$ cat config.mk
export PLATFORM = asap7
export DESIGN_NAME = fetch_unit
export DESIGN_NICKNAME = d
export VERILOG_FILES = /design/src/rtl/rv_pkg.sv /design/src/rtl/fetch_fifo.sv /design/src/rtl/fetch_unit.sv
export SDC_FILE = /design/constraint.sdc
export NUM_CORES = 1
export LEC_CHECK = 0
export BUFFER_PORTS_ARGS = -buffer_cell BUFx2_ASAP7_75t_R
export CAP_MARGIN = 20
export CORE_MARGIN = 1
export CORE_UTILIZATION = 51
export CORNER = TC
export DETAILED_ROUTE_END_ITERATION = 10
export PLACE_DENSITY = 0.74
export SETUP_SLACK_MARGIN = 50.0
export SYNTH_ARGS = -nofsm -noshare
export SYNTH_HDL_FRONTEND = slang
export SYNTH_SLANG_ARGS = --single-unit
export TNS_END_PERCENT = 50
$ cat constraint.sdc
# times in ps, capacitances in fF
create_clock -name clk -period 410 [get_ports clk]
set_input_delay 41 -clock clk [delete_from_list [all_inputs] [get_ports clk]]
set_output_delay 41 -clock clk [all_outputs]
set_load 5 [all_outputs]
$ cat src/rtl/rv_pkg.sv
// Shared definitions for the instruction-fetch stage: NOP encoding, default
// word width and the fetch FSM state type.
package rv_pkg;

  localparam int unsigned DEFAULT_WORD_SIZE = 32;
  localparam logic [31:0] NOP_INSTR         = 32'h0000_0013;  // addi x0, x0, 0

  typedef enum logic [1:0] {
    ST_IDLE = 2'd0,
    ST_RUN  = 2'd1,
    ST_HALT = 2'd2
  } fetch_state_e;

endpackage

$ cat src/rtl/fetch_fifo.sv
// Response buffer for the fetch stage: DEPTH entries of WIDTH bits,
// synchronous push/pop with a clear that empties it in one edge.
module fetch_fifo #(
  parameter int unsigned WIDTH = 64,
  parameter int unsigned DEPTH = 2
) (
  input  logic                       clk,
  input  logic                       rst_n,
  input  logic                       push_i,
  input  logic                       pop_i,
  input  logic                       clear_i,
  input  logic [WIDTH-1:0]           wdata_i,
  output logic [WIDTH-1:0]           rdata_o,
  output logic                       full_o,
  output logic                       empty_o,
  output logic [$clog2(DEPTH+1)-1:0] count_o
);

  localparam int unsigned PTR_W = $clog2(DEPTH);
  localparam int unsigned CNT_W = $clog2(DEPTH+1);

  logic [WIDTH-1:0] mem_q [DEPTH];
  logic [PTR_W-1:0] wr_ptr_q, rd_ptr_q;
  logic [CNT_W-1:0] count_q;
  logic             do_push, do_pop;

  assign empty_o = (count_q == '0);
  assign full_o  = (count_q == CNT_W'(DEPTH));
  assign count_o = count_q;
  assign rdata_o = mem_q[rd_ptr_q];
  assign do_pop  = pop_i && !empty_o;
  assign do_push = push_i && (!full_o || do_pop);

  // NOTE: sequential state is always written with non-blocking assignments so
  // every register samples pre-edge values regardless of statement order.
  always_ff @(posedge clk or negedge rst_n) begin
    if (!rst_n) begin
      wr_ptr_q <= '0;
      rd_ptr_q <= '0;
      count_q  <= '0;
    end else if (clear_i) begin
      wr_ptr_q <= '0;
      rd_ptr_q <= '0;
      count_q  <= '0;
    end else begin
      if (do_push) wr_ptr_q <= wr_ptr_q + PTR_W'(1);
      if (do_pop)  rd_ptr_q <= rd_ptr_q + PTR_W'(1);
      count_q <= count_q + CNT_W'(do_push) - CNT_W'(do_pop);
    end
  end

  // NOTE: storage has no reset; stale contents are never visible because
  // reads are qualified by count/empty, and leaving it unreset keeps it RAM-friendly.
  always_ff @(posedge clk) begin
    if (do_push) mem_q[wr_ptr_q] <= wdata_i;
  end

  // The fetch credit scheme must never let a response land in a full buffer.
  a_no_overflow: assert property (@(posedge clk) disable iff (!rst_n) !(push_i && full_o));

endmodule

$ cat src/rtl/fetch_unit.sv
// Instruction-fetch stage: owns the PC, issues word reads, buffers responses
// and feeds if_id_reg. Optional macro IF_MISALIGN_TRAP_EN adds a misalign trap.
module fetch_unit
  import rv_pkg::*;
#(
  parameter int unsigned          WORD_SIZE = DEFAULT_WORD_SIZE,
  parameter logic [WORD_SIZE-1:0] RESET_PC  = '0,
  parameter int unsigned          BUF_DEPTH = 2
) (
  input  logic                 clk,
  input  logic                 rst_n,
  input  logic                 stall,
  input  logic                 redirect,
  input  logic [WORD_SIZE-1:0] redirect_pc,
  output logic                 imem_req_valid,
  input  logic                 imem_req_ready,
  output logic [WORD_SIZE-1:0] imem_addr,
  input  logic                 imem_rsp_valid,
  input  logic [WORD_SIZE-1:0] imem_rsp_data,
  output logic [WORD_SIZE-1:0] instr,
  output logic [WORD_SIZE-1:0] pc,
  output logic                 fetch_valid
`ifdef IF_MISALIGN_TRAP_EN
  ,
  output logic                 fetch_misalign,
  output logic [WORD_SIZE-1:0] fetch_misalign_pc
`endif
);

  localparam int unsigned CNT_W = $clog2(BUF_DEPTH+1);

  fetch_state_e         state_q, state_d;
  logic [WORD_SIZE-1:0] fetch_pc_q, fetch_pc_d;
  logic [WORD_SIZE-1:0] rsp_pc_q, rsp_pc_d;        // PC of the next response that will be kept
  logic [CNT_W-1:0]     outstanding_q, outstanding_d;
  logic [CNT_W-1:0]     drop_cnt_q, drop_cnt_d;

  logic                   fifo_push, fifo_pop, fifo_full, fifo_empty;
  logic [CNT_W-1:0]       fifo_count;
  logic [2*WORD_SIZE-1:0] fifo_rdata;
  logic [CNT_W:0]         in_flight;
  logic                   has_credit, accept, rsp_drop, rsp_push;
  logic [WORD_SIZE-1:0]   redirect_target;

`ifdef IF_MISALIGN_TRAP_EN
  logic                 misalign_q, misalign_d;
  logic [WORD_SIZE-1:0] misalign_pc_q, misalign_pc_d;
  logic                 redir_misaligned;

  assign redir_misaligned  = redirect && (redirect_pc[1:0] != 2'b00);
  assign redirect_target   = redirect_pc;
  assign fetch_misalign    = misalign_q;
  assign fetch_misalign_pc = misalign_pc_q;
`else
  assign redirect_target = redirect_pc & ~WORD_SIZE'(3);
`endif

  // Every request holds a buffer slot from issue until it is popped.
  assign in_flight  = {1'b0, outstanding_q} + {1'b0, fifo_count};
  assign has_credit = (in_flight < (CNT_W+1)'(BUF_DEPTH)) && !fifo_full;

  assign imem_req_valid = (state_q == ST_RUN) && has_credit && !redirect;
  assign imem_addr      = fetch_pc_q;
  assign accept         = imem_req_valid && imem_req_ready;
  assign rsp_drop       = imem_rsp_valid && (drop_cnt_q != '0);
  assign rsp_push       = imem_rsp_valid && (drop_cnt_q == '0);

  assign fifo_push = rsp_push && !redirect;
  assign fifo_pop  = !fifo_empty && !stall && !redirect;

  assign fetch_valid = !fifo_empty && !redirect;
  assign instr       = fetch_valid ? fifo_rdata[WORD_SIZE-1:0] : WORD_SIZE'(NOP_INSTR);
  assign pc          = fetch_valid ? fifo_rdata[2*WORD_SIZE-1:WORD_SIZE] : '0;

  // NOTE: every always_comb output gets a default first so no path can infer a latch.
  always_comb begin
    state_d = state_q;
    unique case (state_q)
      ST_IDLE: state_d = ST_RUN;
      ST_RUN:  state_d = ST_RUN;
      ST_HALT: state_d = ST_HALT;
      default: state_d = ST_IDLE;
    endcase
`ifdef IF_MISALIGN_TRAP_EN
    if (redirect) state_d = redir_misaligned ? ST_HALT : ST_RUN;
`endif
  end

  always_comb begin
    fetch_pc_d    = fetch_pc_q;
    rsp_pc_d      = rsp_pc_q;
    drop_cnt_d    = drop_cnt_q;
    outstanding_d = outstanding_q + CNT_W'(accept) - CNT_W'(imem_rsp_valid);
    if (accept)   fetch_pc_d = fetch_pc_q + WORD_SIZE'(4);
    if (rsp_push) rsp_pc_d   = rsp_pc_q + WORD_SIZE'(4);
    if (rsp_drop) drop_cnt_d = drop_cnt_q - CNT_W'(1);
    // Everything still in flight after this edge belongs to the squashed path.
    if (redirect) begin
      fetch_pc_d = redirect_target;
      rsp_pc_d   = redirect_target;
      drop_cnt_d = outstanding_d;
    end
  end

`ifdef IF_MISALIGN_TRAP_EN
  always_comb begin
    misalign_d    = misalign_q;
    misalign_pc_d = misalign_pc_q;
    if (redirect) begin
      misalign_d = redir_misaligned;
      if (redir_misaligned) misalign_pc_d = redirect_pc;
    end
  end
`endif

  always_ff @(posedge clk or negedge rst_n) begin
    if (!rst_n) begin
      state_q       <= ST_IDLE;
      fetch_pc_q    <= RESET_PC;
      rsp_pc_q      <= RESET_PC;
      outstanding_q <= '0;
      drop_cnt_q    <= '0;
`ifdef IF_MISALIGN_TRAP_EN
      misalign_q    <= 1'b0;
      misalign_pc_q <= '0;
`endif
    end else begin
      state_q       <= state_d;
      fetch_pc_q    <= fetch_pc_d;
      rsp_pc_q      <= rsp_pc_d;
      outstanding_q <= outstanding_d;
      drop_cnt_q    <= drop_cnt_d;
`ifdef IF_MISALIGN_TRAP_EN
      misalign_q    <= misalign_d;
      misalign_pc_q <= misalign_pc_d;
`endif
    end
  end

  fetch_fifo #(
    .WIDTH(2*WORD_SIZE),
    .DEPTH(BUF_DEPTH)
  ) u_fifo (
    .clk    (clk),
    .rst_n  (rst_n),
    .push_i (fifo_push),
    .pop_i  (fifo_pop),
    .clear_i(redirect),
    .wdata_i({rsp_pc_q, imem_rsp_data}),
    .rdata_o(fifo_rdata),
    .full_o (fifo_full),
    .empty_o(fifo_empty),
    .count_o(fifo_count)
  );

endmodule

==> results.cfg, run 1 <==
[route]
vias_per_cell = 6.92
totalWireLength_microns = 2910
routed.top_layer = M5
m3RoutedLength_microns = 1300
m2_length_microns = 1200
vias = 10600
drc = 0
dr_wl_m4_microns = 343
avgRoutedWirePerCell_microns = 1.90
drt_iter0_drc = 272
antenna_left = 0
drtPass1Iterations = 6

[timing]
fin_crit_sh_pct = 87.1
clock_skew_ps = 8.76
finalSetupViolations = 0
fin_crit_ps = 357
relSlewSlack_pct = 39.6
slew_viol_final = 0
fmax_mhz = 2800
timing.final.ws_setup_ps = 53.1
rsz0062_at_grt = true
finalSetupTns_ps = 0
tightest_slew_ps = 193
whs_ps = 4.58
hold_viol_final = 0

[flow_run]
drv_cap = 0

[cts]
clock_path_buffers = 2
cts_tree = done
path_clk_slew_ps = 19
insertion_delay_ps = 89
h-tree-depth = 4
cts-root-buf = BUFx4
cts_made_buffers = 17
clkSinkCount = 194

[cells_and_area]
final_nets = 1460
finalInstanceArea_sq_um = 174
final_cells = 1525
syn_to_final_growth_pct = 22.0
drive_gt1_share_pct = 41.2
fillCellCount = 1424
diodes = 0
final_util_pct = 63.2

[yosys]
synth-main-ff-cell = DFFHQNx1
synth.distinct_cells = 39
synth-xor-area-share_pct = 2.70
synth_compound_area_share_pct = 22.4
synth_comb_area_leader = simple AND/OR/NAND/NOR gates
synth_warnings = 1
syn_area_per_cell_sq_um = 0.133
netlist_area_sq_um = 142
synthSimpleGateAreaFrac_pct = 23.5
synth-seq-area-share_pct = 44.0
synthArstFlopShare_pct = 36.1
synth_fa_ha_area_share_pct = 0
syn-instance-count = 1069
synth-seq-cells = 194

[critical_path]
worst-setup-path-type = reg -> out
crit_chain = NAND2x1, AND2x6, BUFx6f, OA211x2, BUFx2
cp.required_ps = 369
startpoint_type = flip-flop
slowest_delay_ps = 78
cp_max_fo = 18
end_kind = output port
cp.arrival_ps = 316
crit_slowest_cell = DFFASRHQNx1

[run_status]
status = finished, final reports clean

[power]
leakagePower_nw = 144
ir_worst_vdd_v = 0.00756
p_per_area_mw_per_mm2 = 12300
finalPower_mw = 2.14

[placement]
numPortBuffers = 161
pre_cts_ws_ps = 60.9
dpl.cell_count = 1371
dpl_cell_area_sq_um = 158
place_congestion = 0.555
post-dp-hpwl_microns = 1960

[global_routing]
grt_max_degree = 80
grt_pass1_vias = 9648
grtUsageTotal_pct = 10.1
grt_overflow = 0
grt_first_pass_wirelength_microns = 4670

[die]
start_util_pct = 51.8
pin_count = 168
die_h_microns = 18.7
dieArea_sq_um = 350
die_w_microns = 18.7
fp.coreArea_sq_um = 275
row_count = 61

[min_path]
hp-class = in -> async
[final cells by class]
class / count / area [sq um] / area share, %
Multi-Input combinational cell: 688 / 69.6 / 40.1
Sequential cell: 194 / 62.7 / 36.1
Timing Repair Buffer: 302 / 23.4 / 13.4
Inverter: 113 / 4.94 / 2.84
Clock buffer: 19 / 3.92 / 2.26
Tap cell: 122 / 3.56 / 2.05
Tie cell: 74 / 3.24 / 1.86
Clock inverter: 13 / 2.43 / 1.40
[cells in the final DEF (no fill, tap or decap), types with 6 or more instances in the layout]
cell type	count
AND2x2	88
AND3x1	11
AND4x1	11
AO21x1	118
AO22x1	8
AO32x1	9
AOI21x1	32
BUFx10	16
BUFx2	258
BUFx3	34
BUFx6f	9
DFFASRHQNx1	70
DFFHQNx1	124
INVx1	113
NAND2x1	109
NOR2x1	49
NOR3x1	6
OA211x2	68
OA21x2	37
OAI21x1	11
OR2x2	15
OR3x1	31
OR4x1	23
OR5x1	9
TIEHIx1	70
XNOR2x2	15
XOR2x2	9
[path summary, 6_finish.rpt]
check,endpoint,startpoint,slack [ps],cells after the start
hold reg to reg,u_fifo.mem_q[0][49],u_fifo.mem_q[0][49],53,1
min in group clk,rsp_pc_q[27],redirect_pc[27],5,4
hold / removal,rsp_pc_q[17],rst_n,5,4
max in group asynchronous,rsp_pc_q[2],rst_n,312,5
setup / recovery,pc[2],u_fifo.count_o[1],53,5
setup reg to reg,rsp_pc_q[28],rsp_pc_q[2],57,5
[worst max-delay path: cells and delay by family, from the launching register on]
family          cells  cell delay [ps]
simple gates        2               62
flops               1               78
compound gates      1               30
buf+inv             2               54
[repair_timing]
action                     4_1_cts  5_1_grt
hold endpoints to repair       155        2
cloned                           1        0
hold buffers                   113        2
resized for setup                5       19
pin swaps                        1        1
setup endpoints to repair       59       41
setup buffers                    3        3
[sequential cells by signal, indices dropped and copies added (netlist names)]
signal / flops
u_fifo.mem_q: 124
imem_addr: 30
rsp_pc_q: 30
drop_cnt_q: 2
outstanding_q: 2
state_q: 2
u_fifo.count_o: 2
u_fifo.rd_ptr_q: 1
u_fifo.wr_ptr_q: 1
[metal layers]
metal  up-vias  global-route usage, %
M1        4182                      -
M2        5663                   25.9
M3         634                   18.6
M4          71                   3.39
M5           0                   1.80
M6           0                      0
M7           -                      0
[power breakdown]
| part | internal (mW) | switching, mW | total, mW |
|---|---|---|---|
| Sequential | 0.883 | 0.141 | 1.02 |
| Combinational | 0.337 | 0.326 | 0.663 |
| Clock | 0.220 | 0.230 | 0.451 |
[cell usage after synthesis, drive strengths merged, types with 23 or more instances]
cell / number / area, sq um
AND2: 89 / 7.79
AO21: 118 / 10.3
AOI21: 32 / 3.73
BUF: 73 / 5.39
DFFASRHQN: 70 / 26.5
DFFHQN: 124 / 36.2
INV: 113 / 4.94
NAND2: 109 / 9.54
NOR2: 50 / 4.37
OA21: 37 / 3.78
OA211: 68 / 7.93
OR3: 32 / 2.81
OR4: 23 / 2.35
[kinds of logic after synthesis]
kind of cell	after synthesis
simple gates	364
compound gates	299
flops	194
buf+inv	186
xor+xnor	24
other cells	2
Note: power is estimated with default switching activity, not from simulation.
==> inputs of run 2 (changes only) <==
--- a/config.mk
+++ b/config.mk
@@ -7,6 +7,7 @@
 export LEC_CHECK = 0
 export BUFFER_PORTS_ARGS = -buffer_cell BUFx2_ASAP7_75t_R
 export CAP_MARGIN = 20
+export CORE_ASPECT_RATIO = 1.75
 export CORE_MARGIN = 1
 export CORE_UTILIZATION = 51
 export CORNER = TC
==> results.cfg, run 2 (same netlist as run 1, synthesis figures left out) <==
[power]
ir_worst_vdd_v = 0.00489
pwr-share-comb_pct = 29.0
p_sw_mw = 0.690
pwr-share-clk_pct = 25.5
finalPower_mw = 2.26
swShare_pct = 30.5
p_per_area_mw_per_mm2 = 13000
internal_power_mw = 1.57
leakagePower_nw = 144
power_frac_seq_pct = 45.5

[critical_path]
startpoint_type = flip-flop
worst-setup-path-type = reg -> reg
cp.required_ps = 467
cp.arrival_ps = 412
cpMostUsedCell = OR4x1
crit_chain = OR4x1, OR4x1, OR5x1, OR3x1, AOI21x1
path_buf_inv = 0
startpoint = rsp_pc_q[2]
slowest_delay_ps = 81
cp_max_fo = 9
end_kind = flip-flop
r2r-start = rsp_pc_q[2]
crit_slowest_cell = DFFASRHQNx1
cp_top_family = simple AND/OR/NAND/NOR gates

[die]
row_count = 81
pin_count = 168
start_util_pct = 51.8
dieArea_sq_um = 353
die_w_microns = 14.6
fp.coreArea_sq_um = 275
die_h_microns = 24.1

[cts]
insertion_delay_ps = 81
cts_tree = done
path_clk_slew_ps = 15
clock_path_buffers = 2
h-tree-depth = 4
cts_made_buffers = 17
clkSinkCount = 194
cts-root-buf = BUFx8

[timing]
clock_skew_ps = 7.62
slew_viol_final = 0
finalSetupViolations = 0
fin_crit_ps = 355
relSlewSlack_pct = 37.2
tightest_slew_ps = 201
hold_viol_final = 0
fin_crit_sh_pct = 86.7
finalSetupTns_ps = 0
fmax_mhz = 2810
rsz0062_at_grt = true
whs_ps = 1.77

[min_path]
hp-class = in -> async

[route]
vias = 10300
vias_per_cell = 6.67
avgRoutedWirePerCell_microns = 1.90
antenna_left = 0
drtPass1Iterations = 4
drt_iter0_drc = 230
totalWireLength_microns = 2930
drc = 0

[global_routing]
grt_pass1_vias = 9786
grt_overflow = 0
grtUsageTotal_pct = 10.1
grt_first_pass_wirelength_microns = 4670
grt_max_degree = 94

[cells_and_area]
diodes = 0
final_common_cell = BUFx2
multi_input_area_sq_um = 69.5
fillCellCount = 1456
layout_common_cells = 259 x BUFx2, 124 x DFFHQNx1, 118 x AO21x1
drive_gt1_share_pct = 40.3
syn_to_final_growth_pct = 21.9
regMostFlops = u_fifo.mem_q
final_nets = 1437
largest_reg_flops = 124
seq_area_sq_um = 62.7

[run_status]
status = finished, final reports clean

[placement]
post-dp-hpwl_microns = 2080
numPortBuffers = 161
place_congestion = 0.545

[flow_run]
drv_cap = 0
run 2: cell types whose count changed in the layout (fill, tap and decap cells not counted), moves of 3 or more:
| cell | delta |
|---|---|
| INVx5 | -3 |
| BUFx8 | +3 |
| BUFx10 | -13 |
| BUFx6f | -3 |
| BUFx16f | +16 |
| BUFx3 | -18 |
run 2: layer usage:
metal | routed length [microns] | global-route usage [%]
M3 | 1570 | 22.5
M7 | 0 | 0
M5 | 81 | 2.94
M4 | 274 | 3.06
M2 | 1010 | 20.6
M6 | 0 | 0
run 2: power groups by stage:
stage	sequential (mW)	clock [mW]	combinational, mW
after floorplan	1.03	0	0.551
after global placement	1.04	0	0.628
after detailed placement	1.05	0	0.635
after CTS	1.03	0.584	0.655
after global routing	1.04	0.600	0.692
final	1.03	0.577	0.656
run 2: cell type report:
class / count / share of cell area [%]
clock buffer: 26 / 3.94
clock inverter: 6 / 0.294
inverter: 113 / 2.84
multi-input combinational: 687 / 40.0
sequential: 194 / 36.1
tap: 162 / 2.72
tie: 74 / 1.86
timing repair buffer: 280 / 12.2
run 2: final timing paths:
path                                            end  slack, ps  cells past startpoint
worst max register to register         rsp_pc_q[28]         55                      5
worst min-delay path                     state_q[1]          2                      2
worst max-delay path                   rsp_pc_q[28]         55                      5
worst min register to register  u_fifo.mem_q[0][60]         53                      1
max in group asynchronous               rsp_pc_q[8]        291                      3
min in group clk                u_fifo.mem_q[0][23]          2                      3
run 2: what timing repair did:
action | in CTS | in global routing
setup endpoints to repair | 52 | 65
setup buffers | 2 | 1
hold buffers | 88 | 7
resized for setup | 2 | 4
hold endpoints to repair | 146 | 7
run 2: worst register-to-register path: stages, from the launching register on:
cell,delay (ps)
DFFASRHQNx1,81
OR4x1,66
OR4x1,69
OR5x1,67
OR3x1,35
AOI21x1,13
run 2: per-stage QoR:
step	cell area (sq um)	std cells	utilization, %	worst slack [ps]
floorplan	146	1141	-	86.7
finish	174	1542	63.1	54.5
global route	174	1542	63.1	44.7
CTS	173	1534	62.8	44.7
detailed placement	159	1412	57.7	44.1
global placement	159	1412	57.7	46.0
==> inputs of run 3 (changes only) <==
--- a/config.mk
+++ b/config.mk
@@ -5,6 +5,7 @@
 export SDC_FILE = /design/constraint.sdc
 export NUM_CORES = 1
 export LEC_CHECK = 0
+export ABC_AREA = 1
 export BUFFER_PORTS_ARGS = -buffer_cell BUFx2_ASAP7_75t_R
 export CAP_MARGIN = 20
 export CORE_ASPECT_RATIO = 1.75
@@ -12,7 +13,7 @@
 export CORE_UTILIZATION = 51
 export CORNER = TC
 export DETAILED_ROUTE_END_ITERATION = 10
-export PLACE_DENSITY = 0.74
+export PLACE_DENSITY = 0.73
 export SETUP_SLACK_MARGIN = 50.0
 export SYNTH_ARGS = -nofsm -noshare
 export SYNTH_HDL_FRONTEND = slang
==> results.cfg, run 3 <==
[cells_and_area]
syn_to_final_growth_pct = 20.0
final_common_cell = BUFx2
largest_reg_flops = 124
final_nets = 1722
fillCellCount = 1760
layout_common_cells = 214 x BUFx2, 212 x INVx1, 187 x NAND2x1
finalInstanceArea_sq_um = 197
diodes = 0
drive_gt1_share_pct = 28.0
final_cells = 1839
regMostFlops = u_fifo.mem_q

[run_status]
violations = negative setup slack
status = finished, violations left

[critical_path]
crit_chain = INVx1, OA21x2, BUFx24, NAND2x1, INVx1, BUFx2
crit_slowest_cell = DFFASRHQNx1
cp_max_fo = 61
cpMostUsedCell = INVx1
path_buf_inv = 4
end_kind = output port
slowest_delay_ps = 60
startpoint_type = flip-flop
worst-setup-path-type = reg -> out
cp.required_ps = 369
cp.arrival_ps = 369
cp_top_family = buffers and inverters

[cts]
cts-root-buf = BUFx8
cts_tree = done
cts_made_buffers = 17
clkSinkCount = 194
clock_path_buffers = 2
path_clk_slew_ps = 15
h-tree-depth = 4
insertion_delay_ps = 80

[global_routing]
grt_overflow = 0
grtUsageTotal_pct = 10.9
grt_max_degree = 93
grt_pass1_vias = 11600
grt_first_pass_wirelength_microns = 5680

[route]
drtPass1Iterations = 6
m2_length_microns = 1290
drt_iter0_drc = 196
antenna_left = 0
vias = 12100
dr_wl_m4_microns = 264
drc = 0
avgRoutedWirePerCell_microns = 1.97
vias_per_cell = 6.57
totalWireLength_microns = 3620
m3RoutedLength_microns = 1930

[timing]
hold_viol_final = 0
slew_viol_final = 0
tightest_slew_ps = 212
rsz0062_at_grt = true
fmax_mhz = 2440
clock_skew_ps = 6.48
fin_crit_sh_pct = 100
timing.final.ws_setup_ps = -0.121
fin_crit_ps = 410
relSlewSlack_pct = 33.6
finalSetupTns_ps = -0.121
finalSetupViolations = 1

[die]
row_count = 87
pin_count = 168
dieArea_sq_um = 401
start_util_pct = 51.8
fp.coreArea_sq_um = 317
die_w_microns = 15.6
die_h_microns = 25.7

[flow_run]
drv_cap = 0

[yosys]
synthTopCellsByArea = DFFHQNx1 22%, DFFASRHQNx1 16%, NAND2x1 10%
yosys.cell_count.top_type = INVx1
synth-seq-cells = 194
synthArstFlopShare_pct = 36.1
synth_top_area_share_pct = 22.0
syn-instance-count = 1392
netlist_area_sq_um = 164
synth_largest_area_cell = DFFHQNx1
synth-main-ff-cell = DFFHQNx1
synth-seq-area-share_pct = 38.2
synth.distinct_cells = 36
synth_warnings = 1
syn_area_per_cell_sq_um = 0.118
synth.top_cells.by_count = 214 x INVx1, 191 x NAND2x1, 175 x AO21x1

[power]
finalPower_mw = 2.53
leakagePower_nw = 165
ir_worst_vdd_v = 0.00472
p_per_area_mw_per_mm2 = 12800

[placement]
numPortBuffers = 161
pre_cts_ws_ps = 62.7
place_congestion = 0.572
post-dp-hpwl_microns = 2620
dpl_cell_area_sq_um = 180
dpl.cell_count = 1736

[min_path]
hp-class = in -> reg
## run 3: worst paths after layout
path	start	to	slack, ps	depth (start not counted)
worst max-delay path	u_fifo.count_o[0]	pc[23]	-0.1	6
worst min-delay path	imem_rsp_data[30]	u_fifo.mem_q[1][30]	3	3
worst max register to register	imem_addr[2]	imem_addr[20]	60	8
worst min register to register	state_q[1]	state_q[0]	58	0
max in group asynchronous	rst_n	u_fifo.count_o[0]	290	4
min in group asynchronous	rst_n	imem_addr[2]	17	3
## run 3: cell families after synthesis
kind of cell,share of synthesized area [%]
buffers and inverters,9.76
flip-flops,38.2
AO/OA/AOI/OAI,21.4
other,0.0533
AND/OR/NAND/NOR,29.1
XOR/XNOR,1.47
## run 3: cell type report
| class | instances | area, sq um | share of cell area (%) |
|---|---|---|---|
| inverters | 216 | 9.51 | 4.83 |
| clock buffers | 23 | 7.93 | 4.03 |
| clock inverters | 9 | 2.00 | 1.01 |
| well taps | 174 | 5.07 | 2.58 |
| multi-input cells | 895 | 86.2 | 43.8 |
| tie cells | 74 | 3.24 | 1.64 |
| flip-flops and latches | 194 | 62.7 | 31.8 |
| repair buffers | 254 | 20.3 | 10.3 |
## run 3: what timing repair did
action | 4_1_cts | 5_1_grt
gates cloned | 0 | 3
endpoints found under the hold margin | 119 | 1
setup endpoints to repair | 63 | 44
resized for setup | 11 | 33
pin swaps | 0 | 0
setup buffers | 2 | 4
hold buffers | 61 | 1
## run 3: routing by layer
| layer | GRT usage [%] | part of all wire, % |
|---|---|---|
| M2 | 22.4 | 36 |
| M3 | 24.1 | 53 |
| M4 | 2.35 | 7.3 |
| M5 | 3.58 | 3.8 |
| M6 | 0 | 0 |
| M7 | 0 | 0 |
## run 3: worst reg2reg max path: cells and delay by family, from the launching register on
| family | cells | stage delay, ps |
|---|---|---|
| flip-flops | 1 | 76 |
| AND/OR/NAND/NOR | 6 | 206 |
| AO/OA/AOI/OAI | 2 | 47 |
## run 3: per-stage QoR
stage          util, %  hold slack, ps
6_report          62.1            3.16
5_1_grt           62.1          0.0760
4_1_cts           61.5          0.0377
3_5_place_dp      56.7            55.3
3_3_place_gp      56.7            54.8
2_1_floorplan        -            19.8
## run 3: power breakdown
part	leakage (nW)	switching (mW)	total, mW	internal (mW)
Sequential	40.0	0.144	1.00	0.858
Combinational	111	0.447	0.839	0.392
Clock	14.0	0.253	0.690	0.436
